<file path="src/rtl/timer_ctrl_pkg.sv">
// Shared field codes, edit-FSM state encoding and default timing constants
// for the edit controller and the SS_T/MM_T/HH_T timer counters.
package timer_ctrl_pkg;

  typedef enum logic [1:0] {
    IDLE   = 2'd0,
    SEL_SS = 2'd1,
    SEL_MM = 2'd2,
    SEL_HH = 2'd3
  } state_t;

  localparam logic [3:0] NONE_T = 4'd0;
  localparam logic [3:0] SS_T   = 4'd8;
  localparam logic [3:0] MM_T   = 4'd9;
  localparam logic [3:0] HH_T   = 4'd10;

  localparam int DEF_REPEAT_DLY = 50_000_000;
  localparam int DEF_REPEAT_PER = 10_000_000;
  localparam int DEF_TIMEOUT    = 500_000_000;

  function automatic logic [3:0] field_code(state_t s);
    logic [3:0] c;
    c = NONE_T;
    unique case (s)
      SEL_SS: c = SS_T;
      SEL_MM: c = MM_T;
      SEL_HH: c = HH_T;
      default: c = NONE_T;
    endcase
    return c;
  endfunction

  // Toward hours: SS -> MM -> HH -> SS
  function automatic state_t field_right(state_t s);
    state_t n;
    n = s;
    unique case (s)
      SEL_SS: n = SEL_MM;
      SEL_MM: n = SEL_HH;
      SEL_HH: n = SEL_SS;
      default: n = s;
    endcase
    return n;
  endfunction

  // Toward seconds: SS -> HH -> MM -> SS
  function automatic state_t field_left(state_t s);
    state_t n;
    n = s;
    unique case (s)
      SEL_SS: n = SEL_HH;
      SEL_MM: n = SEL_SS;
      SEL_HH: n = SEL_MM;
      default: n = s;
    endcase
    return n;
  endfunction

endpackage

</file>
<file path="src/rtl/btn_repeat.sv">
// Rising-edge detect plus hold/auto-repeat counter for one step button.
// Ports: clk, reset (sync, active low), btn level, block (other button
// held), enable (selected field stable this cycle), pulse (registered).
module btn_repeat
  import timer_ctrl_pkg::*;
#(
  parameter int REPEAT_DLY = DEF_REPEAT_DLY,
  parameter int REPEAT_PER = DEF_REPEAT_PER
) (
  input  logic clk,
  input  logic reset,
  input  logic btn,
  input  logic block,
  input  logic enable,
  output logic pulse
);

  localparam int MAXV =
    (REPEAT_DLY > REPEAT_PER) ? REPEAT_DLY : REPEAT_PER;
  localparam int CW = $clog2(MAXV + 1);

  localparam logic [CW-1:0] C_DLY = CW'(REPEAT_DLY);
  localparam logic [CW-1:0] C_PER = CW'(REPEAT_PER);
  localparam logic [CW-1:0] C_MAX = CW'(MAXV);
  localparam logic [CW-1:0] C_ONE = CW'(1);

  logic          prev;
  logic          rep;
  logic [CW-1:0] cnt;
  logic          rise;
  logic          armed;
  logic          hit;
  logic          run;
  logic          fire;

  assign rise  = btn & ~prev;
  // A non-zero count means a press is being tracked since its edge.
  assign armed = cnt != '0;
  assign hit   = armed & btn &
                 (rep ? (cnt == C_PER) : (cnt == C_DLY));
  assign run   = enable & ~block & btn;
  assign fire  = run & (rise | hit);

  always_ff @(posedge clk) begin
    if (!reset) begin
      // Load the live level so a held button gives no edge later.
      prev  <= btn;
      cnt   <= '0;
      rep   <= 1'b0;
      pulse <= 1'b0;
    end else begin
      prev  <= btn;
      pulse <= fire;
      if (!run) begin
        cnt <= '0;
        rep <= 1'b0;
      end else if (rise) begin
        cnt <= C_ONE;
        rep <= 1'b0;
      end else if (hit) begin
        cnt <= C_ONE;
        rep <= 1'b1;
      end else if (armed && cnt != C_MAX) begin
        cnt <= cnt + C_ONE;
      end
    end
  end

endmodule

</file>
<file path="src/rtl/ctrl_edit_timer.sv">
// Edit-mode controller: selects the timer field being edited and issues
// single-cycle up/down step pulses with auto-repeat and idle timeout.
// Ports: clk, reset (sync, active low), btn_edit/left/right/up/down,
// en_count (field code), enUP/enDOWN (step pulses), edit_active.
module ctrl_edit_timer
  import timer_ctrl_pkg::*;
#(
  parameter int REPEAT_DLY = DEF_REPEAT_DLY,
  parameter int REPEAT_PER = DEF_REPEAT_PER,
  parameter int TIMEOUT    = DEF_TIMEOUT
) (
  input  logic       clk,
  input  logic       reset,
  input  logic       btn_edit,
  input  logic       btn_left,
  input  logic       btn_right,
  input  logic       btn_up,
  input  logic       btn_down,
  output logic [3:0] en_count,
  output logic       enUP,
  output logic       enDOWN,
  output logic       edit_active
);

  localparam int TW = $clog2(TIMEOUT + 1);
  localparam logic [TW-1:0] T_LAST = TW'(TIMEOUT - 1);
  localparam logic [TW-1:0] T_ONE  = TW'(1);

  state_t          state;
  state_t          state_next;
  logic [3:0]      en_count_next;
  logic            edit_q;
  logic            left_q;
  logic            right_q;
  logic            edit_e;
  logic            left_e;
  logic            right_e;
  logic [TW-1:0]   tcnt;
  logic            any_btn;
  logic            sel;
  logic            timeout;
  logic            hold_ok;

  assign edit_e  = btn_edit & ~edit_q;
  assign left_e  = btn_left & ~left_q;
  assign right_e = btn_right & ~right_q;

  assign any_btn = |{btn_edit, btn_left, btn_right,
                     btn_up, btn_down};
  assign sel     = state != IDLE;
  assign timeout = sel && !any_btn && (tcnt == T_LAST);
  // Steps are only allowed while the selected field holds steady.
  assign hold_ok = sel && (state_next == state);

  always_ff @(posedge clk) begin
    if (!reset) begin
      state    <= IDLE;
      en_count <= NONE_T;
    end else begin
      state    <= state_next;
      en_count <= en_count_next;
    end
  end

  always_comb begin
    state_next = state;
    if (!sel) begin
      if (edit_e) state_next = SEL_MM;
    end else if (edit_e || timeout) begin
      state_next = IDLE;
    end else if (right_e && !left_e) begin
      state_next = field_right(state);
    end else if (left_e && !right_e) begin
      state_next = field_left(state);
    end
  end

  always_comb begin
    en_count_next = field_code(state_next);
    edit_active   = sel;
  end

  always_ff @(posedge clk) begin
    if (!reset) begin
      edit_q  <= btn_edit;
      left_q  <= btn_left;
      right_q <= btn_right;
      tcnt    <= '0;
    end else begin
      edit_q  <= btn_edit;
      left_q  <= btn_left;
      right_q <= btn_right;
      if (!sel || any_btn) begin
        tcnt <= '0;
      end else if (tcnt != T_LAST) begin
        tcnt <= tcnt + T_ONE;
      end
    end
  end

  btn_repeat #(
    .REPEAT_DLY (REPEAT_DLY),
    .REPEAT_PER (REPEAT_PER)
  ) u_up (
    .clk    (clk),
    .reset  (reset),
    .btn    (btn_up),
    .block  (btn_down),
    .enable (hold_ok),
    .pulse  (enUP)
  );

  btn_repeat #(
    .REPEAT_DLY (REPEAT_DLY),
    .REPEAT_PER (REPEAT_PER)
  ) u_down (
    .clk    (clk),
    .reset  (reset),
    .btn    (btn_down),
    .block  (btn_up),
    .enable (hold_ok),
    .pulse  (enDOWN)
  );

endmodule

</file>
<file path="config.mk">
export PLATFORM = ihp-sg13g2
export DESIGN_NAME = ctrl_edit_timer
export DESIGN_NICKNAME = d
export VERILOG_FILES = /design/src/rtl/timer_ctrl_pkg.sv /design/src/rtl/btn_repeat.sv /design/src/rtl/ctrl_edit_timer.sv
export SDC_FILE = /design/constraint.sdc
export NUM_CORES = 1
export LEC_CHECK = 0
export BUFFER_PORTS_ARGS = -buffer_cell sg13g2_buf_2
export CAP_MARGIN = 0
export CORE_MARGIN = 24
export CORE_UTILIZATION = 55
export DETAILED_ROUTE_END_ITERATION = 8
export PLACE_DENSITY = 0.73
export SKIP_LAST_GASP = 1
export SLEW_MARGIN = 10
export SYNTH_ARGS = -nofsm -noshare
export SYNTH_HDL_FRONTEND = slang
export SYNTH_SLANG_ARGS = --single-unit
</file>
<file path="constraint.sdc">
create_clock -name clk -period 1.3 [get_ports clk]
set_input_delay 0.26 -clock clk [delete_from_list [all_inputs] [get_ports clk]]
set_output_delay 0.26 -clock clk [all_outputs]
set_load 0.02 [all_outputs]
</file>
<file path="ihp-sg13g2_excerpts/config.mk">
# Some lines of ihp-sg13g2/config.mk
# The design's config.mk overrides what is set with ?=.
export DONT_USE_CELLS += \
sg13g2_lgcp_1 \
sg13g2_sighold \
sg13g2_slgcp_1 \
sg13g2_dfrbp_2
export IO_PLACER_V ?= Metal2
export IO_PLACER_H ?= Metal3
export MIN_ROUTING_LAYER    ?= Metal2
export MAX_ROUTING_LAYER    ?= Metal5
</file>
<file path="ihp-sg13g2_excerpts/tech.lef">
# Some lines of ihp-sg13g2/lef/sg13g2_tech.lef
LAYER Metal2
  TYPE ROUTING ;
  DIRECTION VERTICAL ;
  PITCH 0.48 ;
  WIDTH 0.20 ;
END Metal2
LAYER Metal3
  TYPE ROUTING ;
  DIRECTION HORIZONTAL ;
  PITCH 0.42 ;
  WIDTH 0.20 ;
END Metal3
LAYER Metal4
  TYPE ROUTING ;
  DIRECTION VERTICAL ;
  PITCH 0.48 ;
  WIDTH 0.20 ;
END Metal4
LAYER Metal5
  TYPE ROUTING ;
  DIRECTION HORIZONTAL ;
  PITCH 0.42 ;
  WIDTH 0.20 ;
END Metal5
# Some lines of ihp-sg13g2/lef/sg13g2_stdcell.lef
SITE CoreSite
  CLASS CORE ;
  SIZE 0.48 BY 3.78 ;
END CoreSite
</file>
<file path="ihp-sg13g2_excerpts/setRC.tcl">
# Some lines of ihp-sg13g2/setRC.tcl
# kohm/um and pF/um, for estimates until the routed wires are extracted.
set_layer_rc -layer Metal2 -resistance 2.53519E-03 -capacitance 1.69121E-04
set_layer_rc -layer Metal3 -resistance 1.54329E-03 -capacitance 1.82832E-04
set_layer_rc -layer Metal4 -resistance 6.31424E-04 -capacitance 1.66454E-04
set_layer_rc -layer Metal5 -resistance 6.84051E-04 -capacitance 8.57431E-05
set_wire_rc -signal -resistance 2.07259E-03 -capacitance 1.73072E-04
set_wire_rc -clock -resistance 2.48603E-03 -capacitance 1.44812E-04
</file>
<file path="ihp-sg13g2_excerpts/cells.lib">
/* An excerpt, not the whole library; the values are those that the flow read. Cells: for some kinds
   of gate, the type with the most total area after synthesis (run 1). It also covers part of the
   worst setup path after synthesis (run 1). Delay tables are given for some arcs of that path, cut
   to the rows and columns near its slews and loads. Where several tables fit an arc's edges, the
   slowest sets its delay; tables that set no delay on this path are left out. Everything else is
   left out. */
/* ihp-sg13g2/lib/sg13g2_stdcell_typ_1p20V_25C.lib */
library (sg13g2_stdcell_typ_1p20V_25C) {
  delay_model : table_lookup;
  capacitive_load_unit (1,pf);
  leakage_power_unit : "1pW";
  time_unit : "1ns";
  voltage_unit : "1V";
  nom_temperature : 25;
  nom_voltage : 1.2;
  operating_conditions (sg13g2_stdcell_typ_1p20V_25C) {
    process : 1;
    temperature : 25;
    voltage : 1.2;
  }
  lu_table_template (TIMING_DELAY_7x7ds1) {
    variable_1 : input_net_transition;
    variable_2 : total_output_net_capacitance;
  }
  cell (sg13g2_a21o_1) {
    area : 12.7008;
    pin (X) {
      direction : "output";
      function : "((A1*A2)+B1)";
      timing () {
        related_pin : "A2";
        timing_sense : positive_unate;
        timing_type : combinational;
        when : "!B1";
        cell_rise (TIMING_DELAY_7x7ds1) {
          index_1 ("0.0966, 0.174, 0.3294");
          index_2 ("0.001, 0.0234");
          values ( \
            "0.117911, 0.188922", \
            "0.142171, 0.214277", \
            "0.17877, 0.252846" \
          );
        }
      }
    }
    pin (A1) {
      direction : "input";
      capacitance : 0.00271758;
    }
    pin (A2) {
      direction : "input";
      capacitance : 0.00280734;
    }
    pin (B1) {
      direction : "input";
      capacitance : 0.00263163;
    }
  }
  cell (sg13g2_and4_1) {
    area : 14.5152;
    pin (X) {
      direction : "output";
      function : "(A*B*C*D)";
      timing () {
        related_pin : "D";
        timing_sense : positive_unate;
        timing_type : combinational;
        cell_rise (TIMING_DELAY_7x7ds1) {
          index_1 ("0.0186, 0.0966");
          index_2 ("0.001, 0.0234, 0.039");
          values ( \
            "0.139669, 0.222515, 0.268042", \
            "0.167619, 0.250848, 0.296248" \
          );
        }
      }
    }
    pin (A) {
      direction : "input";
      capacitance : 0.00236977;
    }
    pin (B) {
      direction : "input";
      capacitance : 0.00249579;
    }
    pin (C) {
      direction : "input";
      capacitance : 0.00249119;
    }
    pin (D) {
      direction : "input";
      capacitance : 0.00249915;
    }
  }
  cell (sg13g2_buf_4) {
    area : 14.5152;
    pin (X) {
      direction : "output";
      function : "A";
      timing () {
        related_pin : "A";
        timing_sense : positive_unate;
        timing_type : combinational;
        cell_fall (TIMING_DELAY_7x7ds1) {
          index_1 ("0.0186, 0.0966");
          index_2 ("0.001, 0.0936");
          values ( \
            "0.0624446, 0.126646", \
            "0.0998451, 0.165055" \
          );
        }
      }
    }
    pin (A) {
      direction : "input";
      capacitance : 0.00370215;
    }
  }
  cell (sg13g2_dfrbpq_1) {
    area : 48.9888;
    cell_leakage_power : 510.516;
    pin (Q) {
      direction : "output";
      function : "IQ";
      timing () {
        related_pin : "CLK";
        timing_sense : non_unate;
        timing_type : rising_edge;
        cell_rise (TIMING_DELAY_7x7ds1) {
          index_1 ("0.0186, 0.0966");
          index_2 ("0.001, 0.0234");
          values ( \
            "0.156312, 0.221556", \
            "0.193883, 0.259702" \
          );
        }
      }
    }
    pin (CLK) {
      direction : "input";
      capacitance : 0.00276968;
    }
    pin (D) {
      direction : "input";
      capacitance : 0.00141962;
    }
    pin (RESET_B) {
      direction : "input";
      capacitance : 0.00508666;
    }
    ff (IQ,IQN) {
      clear : "RESET_B'";
      clocked_on : "CLK";
      next_state : "D";
    }
  }
  cell (sg13g2_nand2_1) {
    area : 7.2576;
    cell_leakage_power : 81.2456;
    pin (Y) {
      direction : "output";
      function : "!(A*B)";
    }
    pin (A) {
      direction : "input";
      capacitance : 0.00288593;
    }
    pin (B) {
      direction : "input";
      capacitance : 0.00297812;
    }
  }
  cell (sg13g2_nor2_1) {
    area : 7.2576;
    cell_leakage_power : 82.9235;
    pin (Y) {
      direction : "output";
      function : "!(A+B)";
    }
    pin (A) {
      direction : "input";
      capacitance : 0.00304068;
    }
    pin (B) {
      direction : "input";
      capacitance : 0.00291906;
    }
  }
  cell (sg13g2_xor2_1) {
    area : 14.5152;
    cell_leakage_power : 184.817;
    pin (X) {
      direction : "output";
      function : "(A^B)";
    }
    pin (A) {
      direction : "input";
      capacitance : 0.00574527;
    }
    pin (B) {
      direction : "input";
      capacitance : 0.00513561;
    }
  }
}
</file>
# Cells and area after synthesis (run 1), for the excerpt's cell types
[synth_cells_by_type]
columns = ["cell", "count", "area_um2"]
rows = [
  ["dfrbpq_1", 95, 4653.9],
  ["xor2_1", 41, 595.1],
  ["nor2_1", 68, 493.5],
  ["nand2_1", 36, 261.3],
  ["and4_1", 10, 145.2],
  ["buf_4", 4, 58.1],
  ["a21o_1", 3, 38.1],
  ["other types (26)", 258, 2741.6],
  ["total", 515, 8986.7],
]

# Cell delays on the worst setup path before layout (run 1)
# Ideal clock, no wire load.
[synth_launch]
kind = "register to register"
launch_clk_at_ns = 0.0000
[synth_arcs]
columns = ["cell", "arc", "edge_in_out", "input_transition_ns", "fanout", "load_pF", "cell_delay_ns", "t_out_ns"]
rows = [
  ["dfrbpq_1", "CLK->Q", "rise->rise", 0.0000, 6, 0.0195, 0.2011, 0.2011],
  ["and4_1", "D->X", "rise->rise", 0.0881, 1, 0.0027, 0.1707, 0.3718],
  ["buf_2", "A->X", "rise->rise", 0.0381, 4, 0.0139, 0.0852, 0.4570],
  ["and4_1", "D->X", "rise->rise", 0.0406, 1, 0.0087, 0.1761, 0.6331],
  ["buf_8", "A->X", "rise->rise", 0.0610, 7, 0.0232, 0.0852, 0.7183],
  ["nand4_1", "C->Y", "rise->fall", 0.0270, 1, 0.0036, 0.1022, 0.8206],
  ["buf_4", "A->X", "fall->fall", 0.0825, 7, 0.0244, 0.1095, 0.9300],
  ["nor4_2", "D->Y", "fall->rise", 0.0353, 3, 0.0111, 0.1285, 1.0586],
  ["a21o_1", "A2->X", "rise->rise", 0.1605, 1, 0.0030, 0.1443, 1.2029],
  ["a21oi_1", "A1->Y", "rise->fall", 0.0308, 1, 0.0014, 0.0459, 1.2488],
]
[synth_path_end]
t_arrival_ns = 1.2488
required_ns = 1.1779
setup_slack_ns = -0.0708

==> metrics.txt, run 1 <==
# TYPE chip_impl_metric gauge
chip_impl_metric{name="achievable-frequency",unit="MHz"} 758.0
chip_impl_metric{name="synth_area_per_cell",unit="um^2"} 17.45
chip_impl_metric{name="floorplan.die.height",unit="um"} 175.8
chip_impl_metric{name="layout_min_cycle_time",unit="ns"} 1.319
chip_impl_metric{name="postPlaceCellArea",unit="um^2"} 10220
chip_impl_metric{name="area_growth",unit="%"} 21.66
chip_impl_metric{name="power.net_switching",unit="mW"} 0.7919
chip_impl_metric{name="final_stage_net_count",unit=""} 723
chip_impl_metric{name="required_time_at_the_endpoint_of_the_critical_path",unit="ns"} 1.51
chip_impl_info{name="cpMaxStageDelayCell",value="dfrbpq_1"} 1
chip_impl_metric{name="cts.clk_slew.worst_paths",unit="ns"} 0.03
chip_impl_metric{name="hpwl",unit="um"} 10420
chip_impl_metric{name="final.hold.worst_slack",unit="ns"} 0.03375
chip_impl_info{name="crit_path_frequent_cell",value="nand4_1"} 1
chip_impl_info{name="synth_area_leaders",value="dfrbpq_1 52%, xor2_1 6.6%, nor2_1 5.5%"} 1
chip_impl_info{name="ctsRootBufferMaster",value="buf_4"} 1
chip_impl_info{name="yosys-top-cells-count",value="95 x dfrbpq_1, 68 x nor2_1, 41 x xor2_1"} 1
chip_impl_metric{name="number_of_iterations_in_the_first_detailed_routing_pass",unit=""} 4
chip_impl_info{name="hold_startpoint",value="btn_edit"} 1
chip_impl_metric{name="syn_area",unit="um^2"} 8987
chip_impl_metric{name="share_of_the_core_filled_with_cells",unit=""} 0.6865
chip_impl_info{name="worst_setup_path_start_kind",value="flop"} 1
chip_impl_metric{name="row_count",unit=""} 33
chip_impl_metric{name="timing.slew.headroom",unit=""} 0.9041
chip_impl_metric{name="io_buffer_count",unit=""} 12
chip_impl_metric{name="insertedDiodeCount",unit=""} 0
chip_impl_metric{name="cp_max_fo",unit=""} 8
chip_impl_metric{name="routabilityCongestion",unit=""} 0.4679
chip_impl_metric{name="grt_antenna_before_repair",unit=""} 0
chip_impl_metric{name="comb_power_share",unit=""} 0.017
chip_impl_metric{name="critPathArrivalTime",unit="ns"} 1.53
chip_impl_metric{name="ys_warn_count",unit=""} 1
chip_impl_metric{name="die-width",unit="um"} 175.8
chip_impl_metric{name="initial_core_utilization",unit=""} 0.5643
chip_impl_metric{name="postSynthCellCount",unit=""} 515
chip_impl_info{name="critical_path_class",value="flop to flop"} 1
chip_impl_metric{name="total_leakage_power",unit="nW"} 360.0
chip_impl_info{name="yosysTopAreaCell",value="dfrbpq_1"} 1
chip_impl_metric{name="detailedPlace.worstSlack",unit="ns"} -0.07751
chip_impl_info{name="hold_class",value="primary input to flop"} 1
chip_impl_info{name="cts_tree",value="done"} 1
chip_impl_metric{name="r2r_slack",unit="ns"} -0.02
chip_impl_metric{name="power_switching_share",unit=""} 0.1358
chip_impl_metric{name="route.detailed.wl_per_inst",unit="um"} 18.52
chip_impl_metric{name="power_report.internal_total",unit="mW"} 5.040
chip_impl_metric{name="final.setup_skew",unit="ns"} 0.002736
chip_impl_metric{name="cts_buffer_depth",unit=""} 2
chip_impl_metric{name="post_route_cells_drive_above_1_share",unit=""} 0.1440
chip_impl_info{name="cp_cell_sequence",value="and4_1 -> nand4_1 -> buf_2 -> nor4_2 -> buf_4 -> nand4_1 -> xor2_1 -> nor2_2"} 1
chip_impl_metric{name="yosys.area.top_type_share",unit=""} 0.5179
chip_impl_info{name="yosys.cell_count.top_type",value="dfrbpq_1"} 1
chip_impl_metric{name="pwr_density_cell",unit="nW/um^2"} 533.5
chip_impl_info{name="ys_dominant_reg_cell",value="dfrbpq_1"} 1
chip_impl_info{name="crit_start",value="tcnt[0]"} 1
chip_impl_metric{name="numClockSinks",unit=""} 95
chip_impl_metric{name="avgViaCountPerCell",unit=""} 5.324
chip_impl_info{name="r2r_end",value="tcnt[19]"} 1
chip_impl_metric{name="die_area",unit="um^2"} 30910
chip_impl_metric{name="cap_viol_max_count",unit=""} 0
chip_impl_metric{name="drt_iter0_drc",unit=""} 168
chip_impl_metric{name="grt_start_max_net_pins",unit=""} 17
chip_impl_info{name="endpoint_class_of_the_critical_path",value="flop"} 1
chip_impl_metric{name="globalRouteTotalUtil",unit=""} 0.06046
chip_impl_metric{name="finalMaxSlewViolations",unit=""} 0
chip_impl_info{name="violated_checks",value="fanout limit, setup timing"} 1
chip_impl_metric{name="final-setup-viol-count",unit=""} 2
chip_impl_metric{name="routed_wl",unit="um"} 13500
chip_impl_metric{name="clk-insertion-delay-late",unit="ns"} 0.33
chip_impl_info{name="rsz_0062_raised_after_global_routing",value="true"} 1
chip_impl_metric{name="grt-ovfl-total",unit=""} 0
chip_impl_info{name="min_delay_worst_endpoint",value="edit_q"} 1
chip_impl_metric{name="drv_fanout",unit=""} 1
chip_impl_metric{name="top_level_ports",unit=""} 14
chip_impl_metric{name="final.setup.worst_slack",unit="ns"} -0.01927
chip_impl_metric{name="worst_r2r_path_depth",unit=""} 8
chip_impl_metric{name="share_seq_of_total_power",unit=""} 0.680
chip_impl_metric{name="synth-seq-area-share",unit=""} 0.5179
chip_impl_metric{name="timing.final.crit_share",unit=""} 1.015
chip_impl_metric{name="finalHoldViolations",unit=""} 0
chip_impl_metric{name="cts_buffers",unit=""} 17
chip_impl_metric{name="ant_nets",unit=""} 0
chip_impl_metric{name="post-route-cell-area",unit="um^2"} 10930
chip_impl_metric{name="via_count_of_the_first_global_routing_pass",unit=""} 3951
chip_impl_metric{name="synth.ff_latch_count",unit=""} 95
chip_impl_metric{name="worst_path_largest_cell_delay",unit="ns"} 0.19
chip_impl_metric{name="min_delay_path_depth",unit=""} 1
chip_impl_metric{name="drcViolationCount",unit=""} 0
chip_impl_metric{name="wire_length_of_the_first_global_routing_pass",unit="um"} 22220
chip_impl_info{name="worst_r2r_startpoint",value="tcnt[0]"} 1
chip_impl_metric{name="vdd_ir_drop_max",unit="V"} 0.009879
chip_impl_metric{name="cts-htree-levels",unit=""} 4
chip_impl_metric{name="synth_cell_types",unit=""} 33
chip_impl_metric{name="floorplan.tapcells",unit=""} 0
chip_impl_metric{name="clkPwrFrac",unit=""} 0.303
chip_impl_metric{name="worstMarginPinSlew",unit="ns"} 0.2405
chip_impl_metric{name="core_area",unit="um^2"} 15930
chip_impl_info{name="run_status",value="finished, violations left"} 1
chip_impl_metric{name="detailroute.via_count",unit=""} 3881
flip-flops by register name (all words and copies together) (netlist names):
| signal | count |
|---|---|
| state | 2 |
| u_down.pulse | 1 |
| left_q | 1 |
| u_down.prev | 1 |
| u_up.cnt | 26 |
| u_up.prev | 1 |
| u_down.cnt | 26 |
| right_q | 1 |
| edit_q | 1 |
| u_up.rep | 1 |
| u_down.rep | 1 |
| tcnt | 29 |
| u_up.pulse | 1 |
| en_count | 3 |
cell type report:
cell class                      instances  area, um^2
Clock inverter                          1       5.443
Multi-Input combinational cell        370        3995
Timing Repair Buffer                  117       974.3
Inverter                               19       103.4
Tie cell                               96       696.7
Sequential cell                        95        4665
Fill cell                             771        4993
Clock buffer                           31       493.5
power by group through the flow:
stage	Combinational [mW]	Sequential [mW]	Clock, mW
5_1_grt	0.115	3.96	1.94
6_report	0.0996	3.97	1.77
3_3_place_gp	0.0909	4.01	0
3_5_place_dp	0.0932	4.01	0
4_1_cts	0.0933	3.96	1.83
2_1_floorplan	0.0602	4.01	0
per-layer routing:
layer | wire, um | vias up | GRT usage
Metal3 | 5549 | 90 | 0.09293
Metal5 | 0 | - | 0
Metal2 | 7503 | 1669 | 0.1536
Metal1 | - | 2122 | -
Metal4 | 447 | 0 | 0.002328
cells by family after synthesis:
logic type             synth area share
XOR/XNOR                         0.1179
buffers and inverters           0.04825
other                          0.001615
AND/OR/NAND/NOR                  0.2843
AO/OA/AOI/OAI                   0.03008
flip-flops                       0.5179
layout by cell type, fill, tap and decap left out, types with 24 or more instances in the layout:
| cell type | count |
|---|---|
| buf_1 | 99 |
| tiehi | 95 |
| dfrbpq_1 | 89 |
| nor2_1 | 66 |
| xor2_1 | 41 |
| nand2_1 | 34 |
| xnor2_1 | 32 |
| nor2_2 | 26 |
| nand3_1 | 24 |
worst max path at each step:
stage | depth (start not counted) | slack, ns | end
after global routing | 7 | -0.11 | tcnt[28]
after global placement | 8 | -0.04 | u_up.cnt[20]
after detailed placement | 8 | -0.08 | u_up.cnt[20]
after CTS | 8 | -0.02 | tcnt[19]
final | 8 | -0.02 | tcnt[19]
after floorplan | 9 | -0.04 | u_up.cnt[25]
critical path: cells and delay by family (launching register included):
family	cells	cell delay, ns
AND/OR/NAND/NOR	5	0.62
flip-flops	1	0.19
buffers and inverters	2	0.27
XOR/XNOR	1	0.13
timing repair:
| action | CTS | global route |
|---|---|---|
| setup buffers | 2 | 8 |
| hold buffers | 0 | 0 |
| resized for setup | 0 | 27 |
| pin swaps | 5 | 20 |
| setup endpoints to repair | 10 | 59 |
per-stage QoR:
| step | instances | total power, mW | TNS (ns) |
|---|---|---|---|
| 2_1_floorplan | 609 | 4.070 | -0.4756 |
| 3_3_place_gp | 687 | 4.099 | -0.4410 |
| 3_5_place_dp | 687 | 4.102 | -1.382 |
| 4_1_cts | 721 | 5.888 | -0.03335 |
| 5_1_grt | 729 | 6.021 | -1.279 |
| 6_report | 729 | 5.833 | -0.02977 |
Power figures use the tool's default switching activity.
==> run 2: changes to the inputs <==
CORE_ASPECT_RATIO = 1.2   (was unset)
==> metrics.txt, run 2 (synthesized netlist as in run 1, its figures left out) <==
# TYPE chip_impl_metric gauge
chip_impl_info{name="run_status",value="finished, violations left"} 1
chip_impl_info{name="violated_checks",value="fanout limit, setup timing"} 1
chip_impl_metric{name="worstMarginPinSlew",unit="ns"} 0.2150
chip_impl_metric{name="tns",unit="ns"} -0.02854
chip_impl_metric{name="pwr_density_cell",unit="nW/um^2"} 536.1
chip_impl_metric{name="cap_viol_max_count",unit=""} 0
chip_impl_metric{name="total_leakage_power",unit="nW"} 355.3
chip_impl_metric{name="finalHoldViolations",unit=""} 0
chip_impl_info{name="largest-register",value="tcnt"} 1
chip_impl_metric{name="cts_buffer_depth",unit=""} 2
chip_impl_metric{name="final.hold.worst_slack",unit="ns"} 0.05019
chip_impl_info{name="mostFrequentLayoutCell",value="buf_1"} 1
chip_impl_metric{name="critPathArrivalTime",unit="ns"} 1.55
chip_impl_metric{name="route.detailed.wl_per_inst",unit="um"} 18.21
chip_impl_metric{name="grt_use_metal3",unit=""} 0.08754
chip_impl_info{name="critical_path_class",value="flop to flop"} 1
chip_impl_info{name="cp_cell_sequence",value="and4_1 -> nand4_1 -> buf_4 -> nor4_2 -> buf_4 -> nand4_1 -> xor2_1 -> nor2_2"} 1
chip_impl_metric{name="worst_path_largest_cell_delay",unit="ns"} 0.19
chip_impl_info{name="layout.cells.most_common_list",value="98 x buf_1, 95 x tiehi, 87 x dfrbpq_1, 66 x nor2_1, 41 x xor2_1"} 1
chip_impl_info{name="cpMaxStageDelayCell",value="dfrbpq_1"} 1
chip_impl_metric{name="io_buffer_count",unit=""} 12
chip_impl_metric{name="drt_iter0_drc",unit=""} 233
chip_impl_metric{name="cp_max_fo",unit=""} 8
chip_impl_metric{name="finalMaxSlewViolations",unit=""} 0
chip_impl_metric{name="clk-insertion-delay-late",unit="ns"} 0.34
chip_impl_metric{name="drv_fanout",unit=""} 1
chip_impl_metric{name="metal4_track_demand_over_resource",unit=""} 0.001849
chip_impl_metric{name="detailroute.via_count",unit=""} 3758
chip_impl_metric{name="detailedPlace.worstSlack",unit="ns"} -0.05863
chip_impl_metric{name="globalRoutemetal2Util",unit=""} 0.1605
chip_impl_metric{name="achievable-frequency",unit="MHz"} 756.3
chip_impl_metric{name="cp_num_buf_inv",unit=""} 2
chip_impl_info{name="ctsRootBufferMaster",value="buf_4"} 1
chip_impl_metric{name="top_level_ports",unit=""} 14
chip_impl_metric{name="final.setup_skew",unit="ns"} 0.004438
chip_impl_metric{name="timing.slew.headroom",unit=""} 0.9142
chip_impl_metric{name="number_of_flip_flops_in_the_largest_register",unit=""} 29
chip_impl_info{name="worst_path_top_cell_family_by_delay",value="simple AND/OR/NAND/NOR gates"} 1
chip_impl_metric{name="numClockSinks",unit=""} 95
chip_impl_metric{name="die_area",unit="um^2"} 30970
chip_impl_metric{name="post-route-cell-area",unit="um^2"} 10900
chip_impl_metric{name="total_power",unit="mW"} 5.841
chip_impl_info{name="worst_setup_path_start_kind",value="flop"} 1
chip_impl_info{name="hold_class",value="primary input to flop"} 1
chip_impl_metric{name="postPlaceCellArea",unit="um^2"} 10150
chip_impl_metric{name="row_count",unit=""} 36
chip_impl_metric{name="grt_start_max_net_pins",unit=""} 17
chip_impl_metric{name="cts_buffers",unit=""} 17
chip_impl_metric{name="layout_min_cycle_time",unit="ns"} 1.322
chip_impl_metric{name="vdd_ir_drop_max",unit="V"} 0.005222
chip_impl_metric{name="final-setup-viol-count",unit=""} 2
chip_impl_metric{name="floorplan.tapcells",unit=""} 0
chip_impl_info{name="grt-busiest-layer",value="Metal2"} 1
chip_impl_metric{name="avgViaCountPerCell",unit=""} 5.169
chip_impl_info{name="largest_registers",value="tcnt: 29 flops, u_down.cnt: 26 flops, u_up.cnt: 26 flops"} 1
chip_impl_metric{name="grt-ovfl-total",unit=""} 0
chip_impl_metric{name="area_growth",unit="%"} 21.24
chip_impl_info{name="endpoint_class_of_the_critical_path",value="flop"} 1
chip_impl_metric{name="insertedDiodeCount",unit=""} 0
chip_impl_metric{name="cts.clk_slew.worst_paths",unit="ns"} 0.04
chip_impl_metric{name="final_stage_net_count",unit=""} 722
chip_impl_info{name="rsz_0062_raised_after_global_routing",value="true"} 1
chip_impl_metric{name="wire_length_of_the_first_global_routing_pass",unit="um"} 22030
chip_impl_metric{name="timing.final.crit_share",unit=""} 1.017
chip_impl_metric{name="routabilityCongestion",unit=""} 0.4688
chip_impl_metric{name="globalRouteTotalUtil",unit=""} 0.06067
chip_impl_metric{name="die-width",unit="um"} 164.7
chip_impl_metric{name="post_route_cells_drive_above_1_share",unit=""} 0.1403
chip_impl_metric{name="core_area",unit="um^2"} 15870
chip_impl_metric{name="grt_antenna_before_repair",unit=""} 0
chip_impl_metric{name="num-fill-cells",unit=""} 797
chip_impl_metric{name="ant_nets",unit=""} 0
chip_impl_metric{name="via_count_of_the_first_global_routing_pass",unit=""} 3842
chip_impl_metric{name="drcViolationCount",unit=""} 0
chip_impl_metric{name="routed_wl",unit="um"} 13240
chip_impl_metric{name="required_time_at_the_endpoint_of_the_critical_path",unit="ns"} 1.53
chip_impl_metric{name="initial_core_utilization",unit=""} 0.5662
chip_impl_metric{name="hpwl",unit="um"} 10090
chip_impl_metric{name="cts-htree-levels",unit=""} 4
chip_impl_metric{name="floorplan.die.height",unit="um"} 188.0
chip_impl_info{name="cts_tree",value="done"} 1
chip_impl_metric{name="number_of_iterations_in_the_first_detailed_routing_pass",unit=""} 4
chip_impl_metric{name="final.setup.worst_slack",unit="ns"} -0.02221
run 2: timing repair:
item	in CTS	in global routing
setup endpoints to repair	13	62
pin swaps	7	13
endpoints found under the hold margin	1	1
hold buffers	1	1
gates resized for setup	2	25
setup buffers	4	12
run 2: metal layers:
layer	up-vias	wire (um)
Metal1	2117	-
Metal2	1589	7876
Metal4	0	252
Metal3	52	5111
Metal5	-	0
run 2: final timing paths:
check                    from  slack [ns]       endpoint  depth (start not counted)
hold / removal       btn_down        0.05    u_down.prev                          1
setup / recovery      tcnt[6]       -0.02       tcnt[19]                          8
hold reg to reg   u_down.prev        0.29  u_down.cnt[0]                          1
setup reg to reg      tcnt[6]       -0.02       tcnt[19]                          8
run 2: layout make-up:
cell class	count	area, um^2	share of cell area
Sequential cell	95	4668	0.4285
Multi-Input combinational cell	370	3970	0.3644
Timing Repair Buffer	116	965.3	0.08859
Tie cell	96	696.7	0.06395
Clock buffer	30	486.3	0.04463
Inverter	19	103.4	0.009492
Clock inverter	1	5.443	0.0004996
run 2: power breakdown:
group	switching, mW	internal (mW)
Combinational	0.0710	0.0323
Sequential	0.00400	3.96
Clock	0.728	1.04
run 2: worst reg2reg max path, stage by stage (launching register included):
cell	delay, ns
dfrbpq_1	0.19
and4_1	0.19
nand4_1	0.11
buf_4	0.11
nor4_2	0.13
buf_4	0.15
nand4_1	0.13
xor2_1	0.14
nor2_2	0.05
run 2: through the flow:
| stage | cells | util |
|---|---|---|
| after floorplan | 609 | - |
| after global routing | 727 | 0.6864 |
| after global placement | 679 | 0.6393 |
| final | 727 | 0.6864 |
| after detailed placement | 679 | 0.6393 |
| after CTS | 715 | 0.6738 |
